File: config.mk
export PLATFORM = asap7
export DESIGN_NAME = spmv_fp16_row_acc
export DESIGN_NICKNAME = d
export VERILOG_FILES = /design/src/rtl/spmv_fp16_pkg.sv /design/src/rtl/spmv_fp16_add.sv /design/src/rtl/spmv_fp16_row_acc.sv
export SDC_FILE = /design/constraint.sdc
export NUM_CORES = 1
export LEC_CHECK = 0
export BUFFER_PORTS_ARGS = -buffer_cell BUFx2_ASAP7_75t_R
export CAP_MARGIN = 20
export CORE_MARGIN = 1.2
export CORE_UTILIZATION = 63
export CORNER = BC
export CTS_CLUSTER_SIZE = 10
export DETAILED_ROUTE_END_ITERATION = 7
export PLACE_DENSITY = 0.84
export RECOVER_POWER = 25
export SYNTH_ARGS = -nofsm -noshare
export SYNTH_HDL_FRONTEND = slang
export SYNTH_HIERARCHICAL = 1
export SYNTH_MINIMUM_KEEP_SIZE = 0
export SYNTH_SLANG_ARGS = --single-unit
File: constraint.sdc
# times in ps, capacitances in fF
create_clock -name i_clk -period 961 [get_ports i_clk]
set_input_delay 96.1 -clock i_clk [delete_from_list [all_inputs] [get_ports i_clk]]
set_output_delay 96.1 -clock i_clk [all_outputs]
set_load 3 [all_outputs]
File: src/rtl/spmv_fp16_pkg.sv
// Shared FP16 definitions for the SpMV reduction datapath.
// Field layout, saturation constants, accumulator FSM encodings and operand sanitising.
package spmv_fp16_pkg;

    localparam int unsigned FP16_W         = 16;
    localparam int unsigned EXP_W          = 5;
    localparam int unsigned MANT_W         = 10;
    localparam int unsigned SIG_W          = 14;
    localparam int unsigned SIGN_BIT       = 15;
    localparam int unsigned EXP_MSB        = 14;
    localparam int unsigned EXP_LSB        = 10;
    localparam int unsigned MANT_MSB       = 9;
    localparam int unsigned EXP_BIAS       = 15;
    localparam int unsigned EXP_MAX_FINITE = 30;

    localparam logic [FP16_W-1:0] FP16_POS_MAX = 16'h7BFF;
    localparam logic [FP16_W-1:0] FP16_NEG_MAX = 16'hFBFF;

    localparam logic [0:0] S_ACC = 1'b0;
    localparam logic [0:0] S_OUT = 1'b1;

    typedef struct packed {
        logic              sign;
        logic [EXP_W-1:0]  expo;
        logic [MANT_W-1:0] mant;
    } fp16_t;

    // Denormals flush to +0; Inf/NaN clamp to max finite with their sign.
    function automatic fp16_t fp16_sanitize(input logic [FP16_W-1:0] x);
        fp16_t f;
        f = fp16_t'(x);
        if (f.expo == '0) begin
            f = fp16_t'(16'h0000);
        end else if (f.expo == '1) begin
            f = f.sign ? fp16_t'(FP16_NEG_MAX) : fp16_t'(FP16_POS_MAX);
        end
        return f;
    endfunction

endpackage

File: src/rtl/spmv_fp16_add.sv
// Combinational FP16 adder: flush-to-zero, max-finite saturation, truncating.
// Three guard bits are kept during alignment and dropped after normalisation.
module spmv_fp16_add
    import spmv_fp16_pkg::*;
(
    input  logic [FP16_W-1:0] a_i,
    input  logic [FP16_W-1:0] b_i,
    output logic [FP16_W-1:0] sum_c_o
);

    fp16_t              a_s;
    fp16_t              b_s;
    fp16_t              op_hi;
    fp16_t              op_lo;
    logic [SIG_W-1:0]   sig_hi;
    logic [SIG_W-1:0]   sig_lo;
    logic [SIG_W-1:0]   lo_sh;
    logic [EXP_W-1:0]   exp_diff;
    logic [SIG_W:0]     sum_ext;
    logic [3:0]         lzc;
    logic signed [6:0]  exp_n;
    logic [MANT_W-1:0]  mant_n;

    function automatic logic [3:0] lzc14(input logic [SIG_W-1:0] v);
        logic [3:0] n;
        n = 4'd14;
        for (int i = 0; i < 14; i++) begin
            if (v[i]) n = 4'(13 - i);
        end
        return n;
    endfunction

    always_comb begin
        a_s     = fp16_sanitize(a_i);
        b_s     = fp16_sanitize(b_i);
        op_hi   = a_s;
        op_lo   = b_s;
        sum_c_o = 16'h0000;
        exp_n   = '0;
        mant_n  = '0;

        // Larger magnitude drives sign and exponent of the result.
        if ({b_s.expo, b_s.mant} > {a_s.expo, a_s.mant}) begin
            op_hi = b_s;
            op_lo = a_s;
        end

        sig_hi   = (op_hi.expo != '0) ? {1'b1, op_hi.mant, 3'b000} : '0;
        sig_lo   = (op_lo.expo != '0) ? {1'b1, op_lo.mant, 3'b000} : '0;
        exp_diff = op_hi.expo - op_lo.expo;
        lo_sh    = (exp_diff >= 5'd14) ? '0 : (sig_lo >> exp_diff);

        if (op_hi.sign == op_lo.sign) begin
            sum_ext = {1'b0, sig_hi} + {1'b0, lo_sh};
        end else begin
            sum_ext = {1'b0, sig_hi - lo_sh};
        end

        lzc = lzc14(sum_ext[SIG_W-1:0]);

        if (sum_ext != '0) begin
            if (sum_ext[SIG_W]) begin
                exp_n  = 7'(op_hi.expo) + 7'd1;
                mant_n = sum_ext[SIG_W-1:4];
            end else begin
                exp_n  = 7'(op_hi.expo) - 7'(lzc);
                mant_n = 10'((sum_ext[SIG_W-1:0] << lzc) >> 3);
            end

            if (exp_n < 7'sd1) begin
                sum_c_o = 16'h0000;
            end else if (exp_n > 7'sd30) begin
                sum_c_o = op_hi.sign ? FP16_NEG_MAX : FP16_POS_MAX;
            end else begin
                sum_c_o = {op_hi.sign, exp_n[EXP_W-1:0], mant_n};
            end
        end
    end

endmodule

File: src/rtl/spmv_fp16_row_acc.sv
// Per-row FP16 accumulator: sums product beats and emits one indexed result per row
// over valid/ready, holding the result (and stalling input) until it is taken.
module spmv_fp16_row_acc
    import spmv_fp16_pkg::*;
#(
    parameter int unsigned ROW_W = 16
) (
    input  logic              i_clk,
    input  logic              i_rstn,
    input  logic              i_valid,
    output logic              o_ready,
    input  logic [15:0]       i_prod,
    input  logic              i_last,
    input  logic              i_empty,
    output logic              o_valid,
    input  logic              i_ready,
    output logic [15:0]       o_result,
    output logic [ROW_W-1:0]  o_row
);

    logic [0:0]        state_q, state_d;
    logic [15:0]       acc_q, acc_d;
    logic [15:0]       result_q, result_d;
    logic [ROW_W-1:0]  row_q, row_d;
    logic [ROW_W-1:0]  row_cnt_q, row_cnt_d;
    logic [15:0]       sum_c;
    logic              accept_c;

    spmv_fp16_add u_add (
        .a_i     (acc_q),
        .b_i     (i_prod),
        .sum_c_o (sum_c)
    );

    assign o_ready  = (state_q == S_ACC) || i_ready;
    assign accept_c = i_valid && o_ready;
    assign o_valid  = (state_q == S_OUT);
    assign o_result = result_q;
    assign o_row    = row_q;

    always_ff @(posedge i_clk or negedge i_rstn) begin
        if (!i_rstn) begin
            state_q   <= S_ACC;
            acc_q     <= 16'h0000;
            result_q  <= 16'h0000;
            row_q     <= '0;
            row_cnt_q <= '0;
        end else begin
            state_q   <= state_d;
            acc_q     <= acc_d;
            result_q  <= result_d;
            row_q     <= row_d;
            row_cnt_q <= row_cnt_d;
        end
    end

    // A last beat loads a fresh result even while the previous one is being drained.
    always_comb begin
        state_d   = state_q;
        acc_d     = acc_q;
        result_d  = result_q;
        row_d     = row_q;
        row_cnt_d = row_cnt_q;

        if (accept_c && i_last) begin
            acc_d     = 16'h0000;
            result_d  = i_empty ? 16'h0000 : sum_c;
            row_d     = row_cnt_q;
            row_cnt_d = row_cnt_q + ROW_W'(1);
            state_d   = S_OUT;
        end else begin
            if (accept_c) begin
                acc_d = sum_c;
            end
            if ((state_q == S_OUT) && i_ready) begin
                state_d = S_ACC;
            end
        end
    end

endmodule
After elaboration in Yosys (flattened, before gate mapping)
Cells that the tools add are included. Widths: inputs -> output; s select.

$mul: 0. Shift operators: 2. Mux-type cells: 38. Order comparisons: 4. Reduce and logical (&&, ||, !) cells: 11. Eq/ne operators: 3. Bitwise operators: 1. Div/mod/pow operators: 0. Add/sub/neg operators: 6.

Operators with widths (number): $mux 16 (15); $mux 14 (3); $mux 4 (8); $add 16x1->16 const B (1); $add 14x14->15 (1); $gt 15x15->1 (1); $mux 15 (1); $reduce_bool 15->1 (1); $mux 7 (2); $shl 14x4->13 (1); $shr 14x5->14 (1); $sub 14x14->14 (1); $mux 3 (4); $eq 5x5->1 const B (2); $logic_not 5->1 (2); $mux 10 (1); $reduce_bool 5->1 (2); $gt 7x6->1 const B (1); $lt 7x2->1 const B (1); $add 5x1->6 const B (1); $sub 5x4->6 (1); $ge 5x4->1 const B (1); $sub 5x5->5 (1); $mux 2 (2); 6 further kinds (10).

Memory bits (writable): 0. Bits in latches: 0. Bits in registers: 65. Bits in read-only memories: 0. Input port bits: 22. Memories kept: 0.

Longest topological paths before layout
Gate-level depths: netlist of the first run.

Word-level depth: 34. Depth in mapped cells: 39.

Hierarchy
The synthesis of the first run kept the hierarchy.

By module, submodules not included: spmv_fp16_add (instances 1, cells each 823, area each 90.177 um^2, sequential area each 0.000 um^2); spmv_fp16_row_acc (instances 1, cells each 267, area each 41.480 um^2, sequential area each 24.640 um^2).

Least setup slack after synthesis of the first run
OpenSTA, ideal clock, no wires.

Path type: in2reg. Start: in i_prod[12]. End: reg result_q[1] (netlist: o_result[1]). Buffers on the path: 4. Library setup time: 14.8 ps. Path slack: 41.7 ps. Arrival time: 904.5 ps. Stages on the path: 36. Path through: BUFx4f > OR4x1 > BUFx3 > AO21x1 > OA211x2 > OR4x1 > OR4x1 > OR2x2 > OA211x2 > AO221x1 > OR4x1 > AND2x2 > AO32x1 > BUFx3 > AO22x1 > OA31x2 > OA211x2 > OR4x1 > OR4x1 > NAND3x2 > AOI211x1 > OA21x2 > BUFx3 > NOR2x1 > FAx1 > INVx1 > FAx1 > INVx1 > OR3x1 > AO32x1 > AND4x1 > OA21x2 > AND3x1 > OA31x2 > AND3x1 > AO21x1.

Cells in the longest elaborated chain, start to end: 33. Elaborated cells on any way between the ends: 46.

RTL lines: start, declared (line spmv_fp16_row_acc.sv:12) `input logic [15:0] i_prod,`; $eq 5x5->1 (line spmv_fp16_pkg.sv:34) `end else if (f.expo == '1) begin`; $mux 16 (line spmv_fp16_pkg.sv:34); $mux 16 * (line spmv_fp16_pkg.sv:32) `if (f.expo == '0) begin`; branches (longest 28 deep; another with $gt 15x15->1); $mux 16 * (line spmv_fp16_add.sv:61) `if (sum_ext != '0) begin`; named net sum_c[1] (line spmv_fp16_row_acc.sv:26) `logic [15:0] sum_c;`; $mux 16 * (line spmv_fp16_row_acc.sv:67) `result_d = i_empty ? 16'h0000 : sum_c;`; end signal, assigned (line spmv_fp16_row_acc.sv:51) `result_q <= result_d;`; end, declared (line spmv_fp16_row_acc.sv:23) `logic [15:0] result_q, result_d;`.

Mark *: on every way through the listed nets, which the timed path passes. The select of a mux whose other input is x is not followed. A chain may end at the register's enable or synchronous reset.

Worst setup path after layout of the first run
Start: reg acc_q[12]. End: reg result_q[1] (netlist: o_result[1]).

Cells in the longest elaborated chain, start to end: 33. Elaborated cells on any way between the ends: 46.

RTL lines: start, declared (line spmv_fp16_row_acc.sv:22) `logic [15:0] acc_q, acc_d;`; start signal, assigned (line spmv_fp16_row_acc.sv:44) `acc_q <= 16'h0000;`; start signal, assigned (line spmv_fp16_row_acc.sv:50) `acc_q <= acc_d;`; $eq 5x5->1 (line spmv_fp16_pkg.sv:34); $mux 16 (line spmv_fp16_pkg.sv:34); $mux 16 * (line spmv_fp16_pkg.sv:32); branches (longest 28 deep; another with $gt 15x15->1); $mux 16 * (line spmv_fp16_add.sv:61); named net sum_c[1] (line spmv_fp16_row_acc.sv:26); $mux 16 * (line spmv_fp16_row_acc.sv:67).

Marked as above.

==> run_results.csv, run 1 <==
group,metric,value,unit
outcome,status,"completed",
setup_path,arrival,977,ps
setup_path,critical-path-max-stage-delay,46,ps
detailed_routing,drcViolationCount,0,
placement,dp_slack,-16.0,ps
detailed_routing,wl,3.10,mm
setup_path,crit_fanout,15,
grt,use_m2,0.302,
sta,period_minus_slack,944,ps
logic_synthesis,synth-seq-cells,65,
clocking,clk_pin_slew,17,ps
floorplan,io-pin-count,56,
clocking,root_buffer,"BUFx4",
setup_path,endpoint_kind,"flip-flop",
grt,grt_busiest_layer,"M2",
setup_path,critical_path_class,"reg2reg",
logic_synthesis,yosysWarnings,33,
logic_synthesis,seq_area_frac_synth,0.187,
logic_synthesis,synth_top_flop_cell,"DFFASRHQNx1",
placement,gp_congestion,0.611,
floorplan,die-width,16.9,microns
floorplan,die-area,284,sq um
layout,fin_util,0.697,
layout,num_antenna_cells,0,
logic_synthesis,synth_cell_types,50,
layout,fill_cells,1092,
clocking,insertion_delay,47,ps
detailed_routing,dr.pass1.iters,4,
sta,relSlewSlack,0.302,
grt,grt_pass1_wl,4.81,mm
sta,fin_ws,17.3,ps
logic_synthesis,async_flop_share,1.00,
clocking,cts_htree_levels,3,
detailed_routing,dr_total_vias,11300,
detailed_routing,viasPerCell,8.77,
floorplan,num_rows,52,
grt,grt.total_usage,0.127,
sta,timing.final.crit_share,0.982,
clocking,cts_sinks,65,
clocking,cts-buffers-inserted,9,
sta,slew_viol_final,0,
detailed_routing,ant_nets,0,
sta,max_freq,1060,MHz
grt,grtUsagem3,0.269,
logic_synthesis,syn-cell-area,132,sq um
setup_path,slowest_stage,"AND4x2",
clocking,cts_tree,"built",
placement,io_buffers,55,
floorplan,coreArea,202,sq um
floorplan,die_y,16.9,microns
setup_path,cp-start-kind,"flip-flop",
placement,place_area,138,sq um
detailed_routing,first_iter_violations,420,
sta,clock-skew-final,3.31,ps
grt,grt.overflow.total,0,
layout,final_area,140,sq um
floorplan,start_util,0.653,
layout,multi_input_area,98.2,sq um
sta,report.final.setup_viol,0,
logic_synthesis,synthCells,1090,
grt,grt_pass1_vias,9614,
run,cap_violations,0,
detailed_routing,avgRoutedWirePerCell,2.40,microns
setup_path,cp.required,995,ps
sta,hold_violations,0,
min_path,min_path_type,"reg2reg",
placement,dp_hpwl,2.47,mm
layout,post_route_cells_drive_above_1_share,0.409,
logic_synthesis,avgSynthCellArea,0.121,sq um
layout,area_delta_synth_final,6.69,%
layout,fin_nets,1203,
sta,worst_pin_slew,223,ps
layout,seq_area,24.6,sq um
clocking,cts_buffer_depth,2,
grt,grt_max_degree,66,
sta,grt_setup_unrepaired,"no",
grt,use_m4,0.0231,
## per-stage QoR
step,setup TNS [ps],cells,hold WS (ps)
CTS,0,1288,48.4
global placement,-29.3,1272,47.8
global route,0,1288,49.4
detailed placement,-200,1272,48.3
finish,0,1288,48.0
floorplan,0,1154,46.4
## worst paths after layout
kind,from,cells past startpoint,end,slack (ps)
max in group asynchronous,i_rstn,1,o_result[14],825
hold / removal,o_result[14],2,o_result[14],48
setup reg to reg,acc_q[12],33,o_result[1],17
hold reg to reg,o_result[14],2,o_result[14],48
setup / recovery,acc_q[12],33,o_result[1],17
min in group asynchronous,i_rstn,1,row_cnt_q[1],84
## layer usage
metal / part of all wire / wire length [microns] / up-vias
M4: 0.14 / 420 / 69
M1: - / - / 4154
M5: 0.019 / 60 / 0
M3: 0.51 / 1570 / 981
M6: 0 / 0 / 0
M7: 0 / 0 / -
M2: 0.34 / 1040 / 6090
## critical path, delay by kind of cell, from the launching register on
kind	cells	cell delay, ps
compound gates	13	346
flops	1	41
xor+xnor	1	28
buf+inv	4	69
simple gates	13	381
fa+ha+maj	2	53
## sequential cells by signal, summed over array words and instances, names as in the netlist
register / flops
o_row: 16
o_result: 16
acc_q: 16
o_valid: 1
row_cnt_q: 16
## synth_stat cells, drive strengths merged, types with 24 or more instances
library cell | number | area, sq um
NAND2 | 63 | 5.57
XOR2 | 24 | 3.85
OR3 | 34 | 3.00
AND3 | 80 | 7.01
OA21 | 67 | 6.84
AO21 | 113 | 9.89
AO22 | 24 | 3.16
NOR2 | 27 | 2.36
DFFASRHQN | 65 | 24.6
AOI21 | 24 | 2.80
OA211 | 50 | 5.83
XNOR2 | 31 | 4.99
OR2 | 46 | 4.02
OR4 | 27 | 2.77
INV | 76 | 3.35
BUF | 68 | 5.44
AND2 | 92 | 8.05
## what timing repair did
action / in CTS / in global routing
hold buffers: 0 / 0
setup buffers: 0 / 0
endpoints found under the setup margin: 0 / 20
gates resized for setup: 0 / 3
## cells by family (layout without fill, tap and decap cells)
group / after synthesis / in the layout / share of synthesized area
buf+inv: 144 / 174 / 0.0668
fa+ha+maj: 9 / 9 / 0.0101
compound gates: 409 / 409 / 0.384
xor+xnor: 55 / 55 / 0.0671
simple gates: 407 / 407 / 0.284
other cells: 1 / 65 / 0.000332
flops: 65 / 65 / 0.187
## cells in the final DEF (no fill, tap or decap), types with 32 or more instances in the layout
master,count
OR3x1,32
OR2x2,46
OA211x2,50
OA21x2,67
DFFASRHQNx1,65
AND2x2,92
BUFx2,55
NAND2x1,62
TIEHIx1,65
AO21x1,113
AND3x1,79
INVx1,75
## final cells by class
type	instances	area share
clock buffer	10	0.00820
clock inverter	6	0.00561
inverter	76	0.0239
multi-input combinational	880	0.699
sequential	65	0.175
tap	104	0.0216
tie	65	0.0202
timing repair buffer	82	0.0458
Power of run 1 is not shown: default switching activity piles up to over one toggle a cycle in this logic, so the estimate is an artifact.
==> run 2, diff against run 1 <==
==> constraint.sdc (replaced) <==
# times in ps, capacitances in fF
create_clock -name i_clk -period 961 [get_ports i_clk]
set_input_delay 144.15 -clock i_clk [delete_from_list [all_inputs] [get_ports i_clk]]
set_output_delay 144.15 -clock i_clk [all_outputs]
set_load 3 [all_outputs]
==> run 2 against run 1 <==
Net effect: first-iteration DRC count down 29%; routed wire length shrank 1.4%; global-route usage is 0.090 points lower; largest cell class unchanged; sequential share of layout area shrank 0.20 points; core utilization is 0.80 points higher.
==> run_results.csv, run 2 (same netlist as run 1, synthesis figures left out) <==
group,metric,value,unit
placement,dp_slack,-2.34,ps
clocking,hold_buffers,0,
floorplan,num_rows,52,
sta,slew_viol_final,0,
placement,place_area,140,sq um
sta,hold_violations,0,
setup_path,cp-start-kind,"input port",
layout,fin_nets,1221,
detailed_routing,avgRoutedWirePerCell,2.34,microns
floorplan,io-pin-count,56,
floorplan,coreArea,202,sq um
min_path,whs_path_depth,2,
setup_path,cp.required,1003,ps
clocking,cts_tree,"built",
clocking,cts_setup_buffers,0,
layout,area_delta_synth_final,7.91,%
sta,relSlewSlack,0.306,
detailed_routing,first_iter_violations,299,
detailed_routing,dr.pass1.iters,4,
detailed_routing,viasPerCell,8.56,
grt,grt.overflow.total,0,
outcome,status,"completed",
sta,clock-skew-final,3.23,ps
floorplan,die_y,16.9,microns
setup_path,cpMostUsedCell,"OR4x1",
detailed_routing,ant_nets,0,
clocking,root_buffer,"BUFx4",
clocking,insertion_delay,47,ps
detailed_routing,dr_total_vias,11200,
min_path,min_path_type,"reg2reg",
layout,final_area,142,sq um
layout,fin_util,0.704,
layout,layout_commonest_cell,"AO21x1",
layout,mostFrequentLayoutCells,"AO21x1 (113), AND2x2 (92), AND3x1 (78)",
layout,num_antenna_cells,0,
floorplan,start_util,0.653,
grt,grt_max_degree,66,
detailed_routing,drcViolationCount,0,
placement,dp_hpwl,2.47,mm
run,cap_violations,0,
setup_path,reg2reg_to,"o_result[1]",
sta,period_minus_slack,927,ps
clocking,clk_pin_slew,18,ps
floorplan,die-width,16.9,microns
floorplan,die-area,284,sq um
setup_path,crit_path_start,"i_prod[11]",
placement,dp_cells,1290,
setup_path,rrSetupSlack,37,ps
min_path,min_from,"row_cnt_q[15]",
sta,worst_pin_slew,222,ps
detailed_routing,wl_m3,1.49,mm
clocking,cts_sinks,65,
setup_path,r2r_cells,33,
sta,timing.final.crit_share,0.965,
sta,fin_ws,33.7,ps
setup_path,r2r_start,"acc_q[12]",
detailed_routing,wl_m4,443,microns
clocking,cts_htree_levels,3,
detailed_routing,wl,3.05,mm
grt,grt_pass1_wl,4.74,mm
clocking,cts_buffer_depth,2,
sta,report.final.setup_viol,0,
setup_path,endpoint_kind,"flip-flop",
grt,grt_pass1_vias,9438,
detailed_routing,m2_length,1.06,mm
setup_path,critical-path-max-stage-delay,44,ps
placement,gp_congestion,0.623,
clocking,cts-buffers-inserted,9,
grt,grt.total_usage,0.127,
setup_path,crit_fanout,14,
placement,io_buffers,55,
clocking,cts_resized,0,
setup_path,arrival,970,ps
sta,grt_setup_unrepaired,"no",
setup_path,slowest_stage,"OR4x1",
min_path,worst_hold_path.endpoint,"o_row[15]",
setup_path,critical_path_class,"in2reg",
layout,post_route_cells_drive_above_1_share,0.416,
layout,fin_cells,1306,
sta,max_freq,1080,MHz
run 2: final cells by class:
| type | count | area (sq um) |
|---|---|---|
| Inverter | 76 | 3.35 |
| Fill cell | 1060 | 59.6 |
| Clock buffer | 10 | 1.15 |
| Sequential cell | 65 | 24.6 |
| Clock inverter | 6 | 0.787 |
| Tap cell | 104 | 3.03 |
| Timing Repair Buffer | 100 | 8.06 |
| Multi-Input combinational cell | 880 | 98.2 |
| Tie cell | 65 | 2.84 |
run 2: per-stage QoR:
stage	setup TNS (ps)	hold WS, ps
floorplan	0	46.4
global placement	0	47.7
detailed placement	-4.93	48.0
CTS	0	47.2
global route	0	46.9
finish	0	47.1
run 2: worst max path at each step:
stage	slack, ps	endpoint	depth (start not counted)
2_1_floorplan	1	o_result[1]	36
3_3_place_gp	7	o_result[1]	35
3_5_place_dp	-2	acc_q[1]	35
4_1_cts	45	o_result[1]	34
5_1_grt	15	o_result[1]	36
6_report	34	o_result[1]	34
run 2: per-layer routing:
metal | part of all wire | vias to the layer above | global-route usage
M2 | 0.35 | 5999 | 0.314
M7 | 0 | - | 0
M5 | 0.020 | 0 | 0.0183
M6 | 0 | 0 | 0
M3 | 0.49 | 930 | 0.254
M4 | 0.15 | 58 | 0.0250
M1 | - | 4191 | -
run 2: critical path: cells and delay by family:
| kind | cells | cell delay, ps |
|---|---|---|
| adder cells (fa/ha/maj) | 2 | 52 |
| buffers and inverters | 5 | 83 |
| AND/OR/NAND/NOR | 12 | 312 |
| AO/OA/AOI/OAI | 14 | 345 |
| XOR/XNOR | 1 | 22 |
Power of run 2 is left out for the same reason.
==> run 3, diff against run 2 <==
--- a/config.mk
+++ b/config.mk
@@ -8,11 +8,11 @@
 export BUFFER_PORTS_ARGS = -buffer_cell BUFx2_ASAP7_75t_R
 export CAP_MARGIN = 20
 export CORE_MARGIN = 1.2
-export CORE_UTILIZATION = 63
+export CORE_UTILIZATION = 64
 export CORNER = BC
-export CTS_CLUSTER_SIZE = 10
+export CTS_BUF_LIST = BUFx4_ASAP7_75t_R BUFx8_ASAP7_75t_R
 export DETAILED_ROUTE_END_ITERATION = 7
-export PLACE_DENSITY = 0.84
+export PLACE_DENSITY = 0.85
 export RECOVER_POWER = 25
 export SYNTH_ARGS = -nofsm -noshare
 export SYNTH_HDL_FRONTEND = slang
==> run 3 against run 2 <==
Net effect: worst hold slack gained 0.64 ps; clock-buffer cell count rose by 1; flip-flop and latch count did not move; core utilization is 0.52 points higher; register-to-register slack gained 15 ps; critical path type unchanged; cell area about the same; critical endpoint unchanged.
==> run_results.csv, run 3 (same netlist as run 1, synthesis figures left out) <==
group,metric,value,unit
setup_path,path_delay_family,"compound AO/OA/AOI/OAI gates",
detailed_routing,wl,3.05,mm
sta,slew_viol_final,0,
floorplan,start_util,0.658,
sta,clock-skew-final,3.39,ps
floorplan,io-pin-count,56,
min_path,min_from,"o_result[11]",
setup_path,r2r_start,"acc_q[11]",
clocking,clk_pin_slew,18,ps
grt,grt_max_degree,66,
layout,area_delta_synth_final,7.88,%
layout,mostFrequentLayoutCells,"AO21x1 (113), AND2x2 (92), AND3x1 (78)",
clocking,cts-buffers-inserted,9,
grt,grt_pass1_vias,9484,
min_path,min_path_type,"reg2reg",
sta,worst_pin_slew,226,ps
setup_path,cp.required,1004,ps
grt,grt.total_usage,0.128,
floorplan,die_y,16.7,microns
run,cap_violations,0,
detailed_routing,avgRoutedWirePerCell,2.33,microns
grt,use_m4,0.0262,
placement,gp_congestion,0.602,
clocking,cts_tree,"built",
clocking,cts_sinks,65,
clocking,cts_buffer_depth,2,
layout,fin_cells,1309,
floorplan,die-area,280,sq um
placement,dp_hpwl,2.46,mm
detailed_routing,drcViolationCount,0,
setup_path,rrSetupSlack,53,ps
sta,relSlewSlack,0.292,
min_path,whs_path_depth,2,
setup_path,critical-path-max-stage-delay,30,ps
clocking,cts_resized,0,
grt,grt_busiest_layer,"M2",
floorplan,num_rows,52,
placement,dp_slack,-7.40,ps
sta,hold_violations,0,
layout,post_route_cells_drive_above_1_share,0.417,
sta,timing.final.crit_share,0.969,
grt,use_m2,0.318,
setup_path,r2r_cells,36,
sta,fin_ws,29.7,ps
layout,fin_nets,1224,
sta,setup-tns-final,0,ps
setup_path,crit_path_start,"i_prod[11]",
grt,grt_pass1_wl,4.80,mm
clocking,cts_setup_buffers,0,
floorplan,die-width,16.7,microns
setup_path,endpoint_kind,"flip-flop",
grt,grtUsagem3,0.259,
sta,max_freq,1070,MHz
detailed_routing,viasPerCell,8.60,
sta,whs,47.7,ps
grt,grt.overflow.total,0,
outcome,status,"completed",
clocking,hold_buffers,0,
layout,layout_commonest_cell,"AO21x1",
clocking,cts_htree_levels,3,
clocking,root_buffer,"BUFx4",
floorplan,coreArea,200,sq um
detailed_routing,first_iter_violations,316,
clocking,insertion_delay,47,ps
placement,dp_cells,1293,
detailed_routing,dr_total_vias,11300,
sta,report.final.setup_viol,0,
setup_path,crit_cells,36,
detailed_routing,dr.pass1.iters,4,
setup_path,slowest_stage,"XOR2x2",
setup_path,arrival,974,ps
setup_path,cp-start-kind,"input port",
setup_path,cpMostUsedCell,"OA211x2",
setup_path,crit_buf_inv,7,
sta,grt_setup_unrepaired,"no",
setup_path,critical_path_class,"in2reg",
setup_path,crit_fanout,26,
setup_path,reg2reg_to,"o_result[1]",
sta,period_minus_slack,931,ps
detailed_routing,ant_nets,0,
placement,io_buffers,55,
layout,num_antenna_cells,0,
setup_path,crit_path_end,"o_result[1]",
run 3: cell count changes in the layout (fill, tap and decap cells not counted), sizes merged:
cell	change
BUF	+4
CKINVDC	-1
run 3: how the worst min path moves through the flow:
stage / to / slack, ps
after global placement: o_result[0] / 48
after floorplan: acc_q[13] / 46
after global routing: o_result[11] / 49
after detailed placement: o_result[11] / 48
after CTS: o_row[15] / 48
final: o_result[11] / 48
run 3: area by class of cell:
| type | count | area [sq um] |
|---|---|---|
| clock buffers | 11 | 1.20 |
| clock inverters | 5 | 0.452 |
| fillers | 1072 | 58.1 |
| inverters | 76 | 3.35 |
| multi-input cells | 880 | 98.2 |
| flip-flops and latches | 65 | 24.6 |
| well taps | 104 | 3.03 |
| tie cells | 65 | 2.84 |
| repair buffers | 103 | 8.33 |
run 3: worst reg2reg max path: cells and delay by family (launching register included):
kind / cells / stage delay (ps)
simple gates: 10 / 253
flops: 1 / 42
compound gates: 17 / 436
fa+ha+maj: 2 / 51
buf+inv: 7 / 123
run 3: stage by stage:
step	area, sq um	utilization
after detailed placement	140	0.701
after CTS	142	0.710
after floorplan	134	-
after global placement	140	0.701
final	142	0.710
after global routing	142	0.710
run 3: layer usage:
layer,wire [microns],vias up
M7,0,-
M6,0,0
M5,52,0
M4,438,59
M3,1500,949
M2,1060,6049
M1,-,4197
Power of run 3 is left out for the same reason.
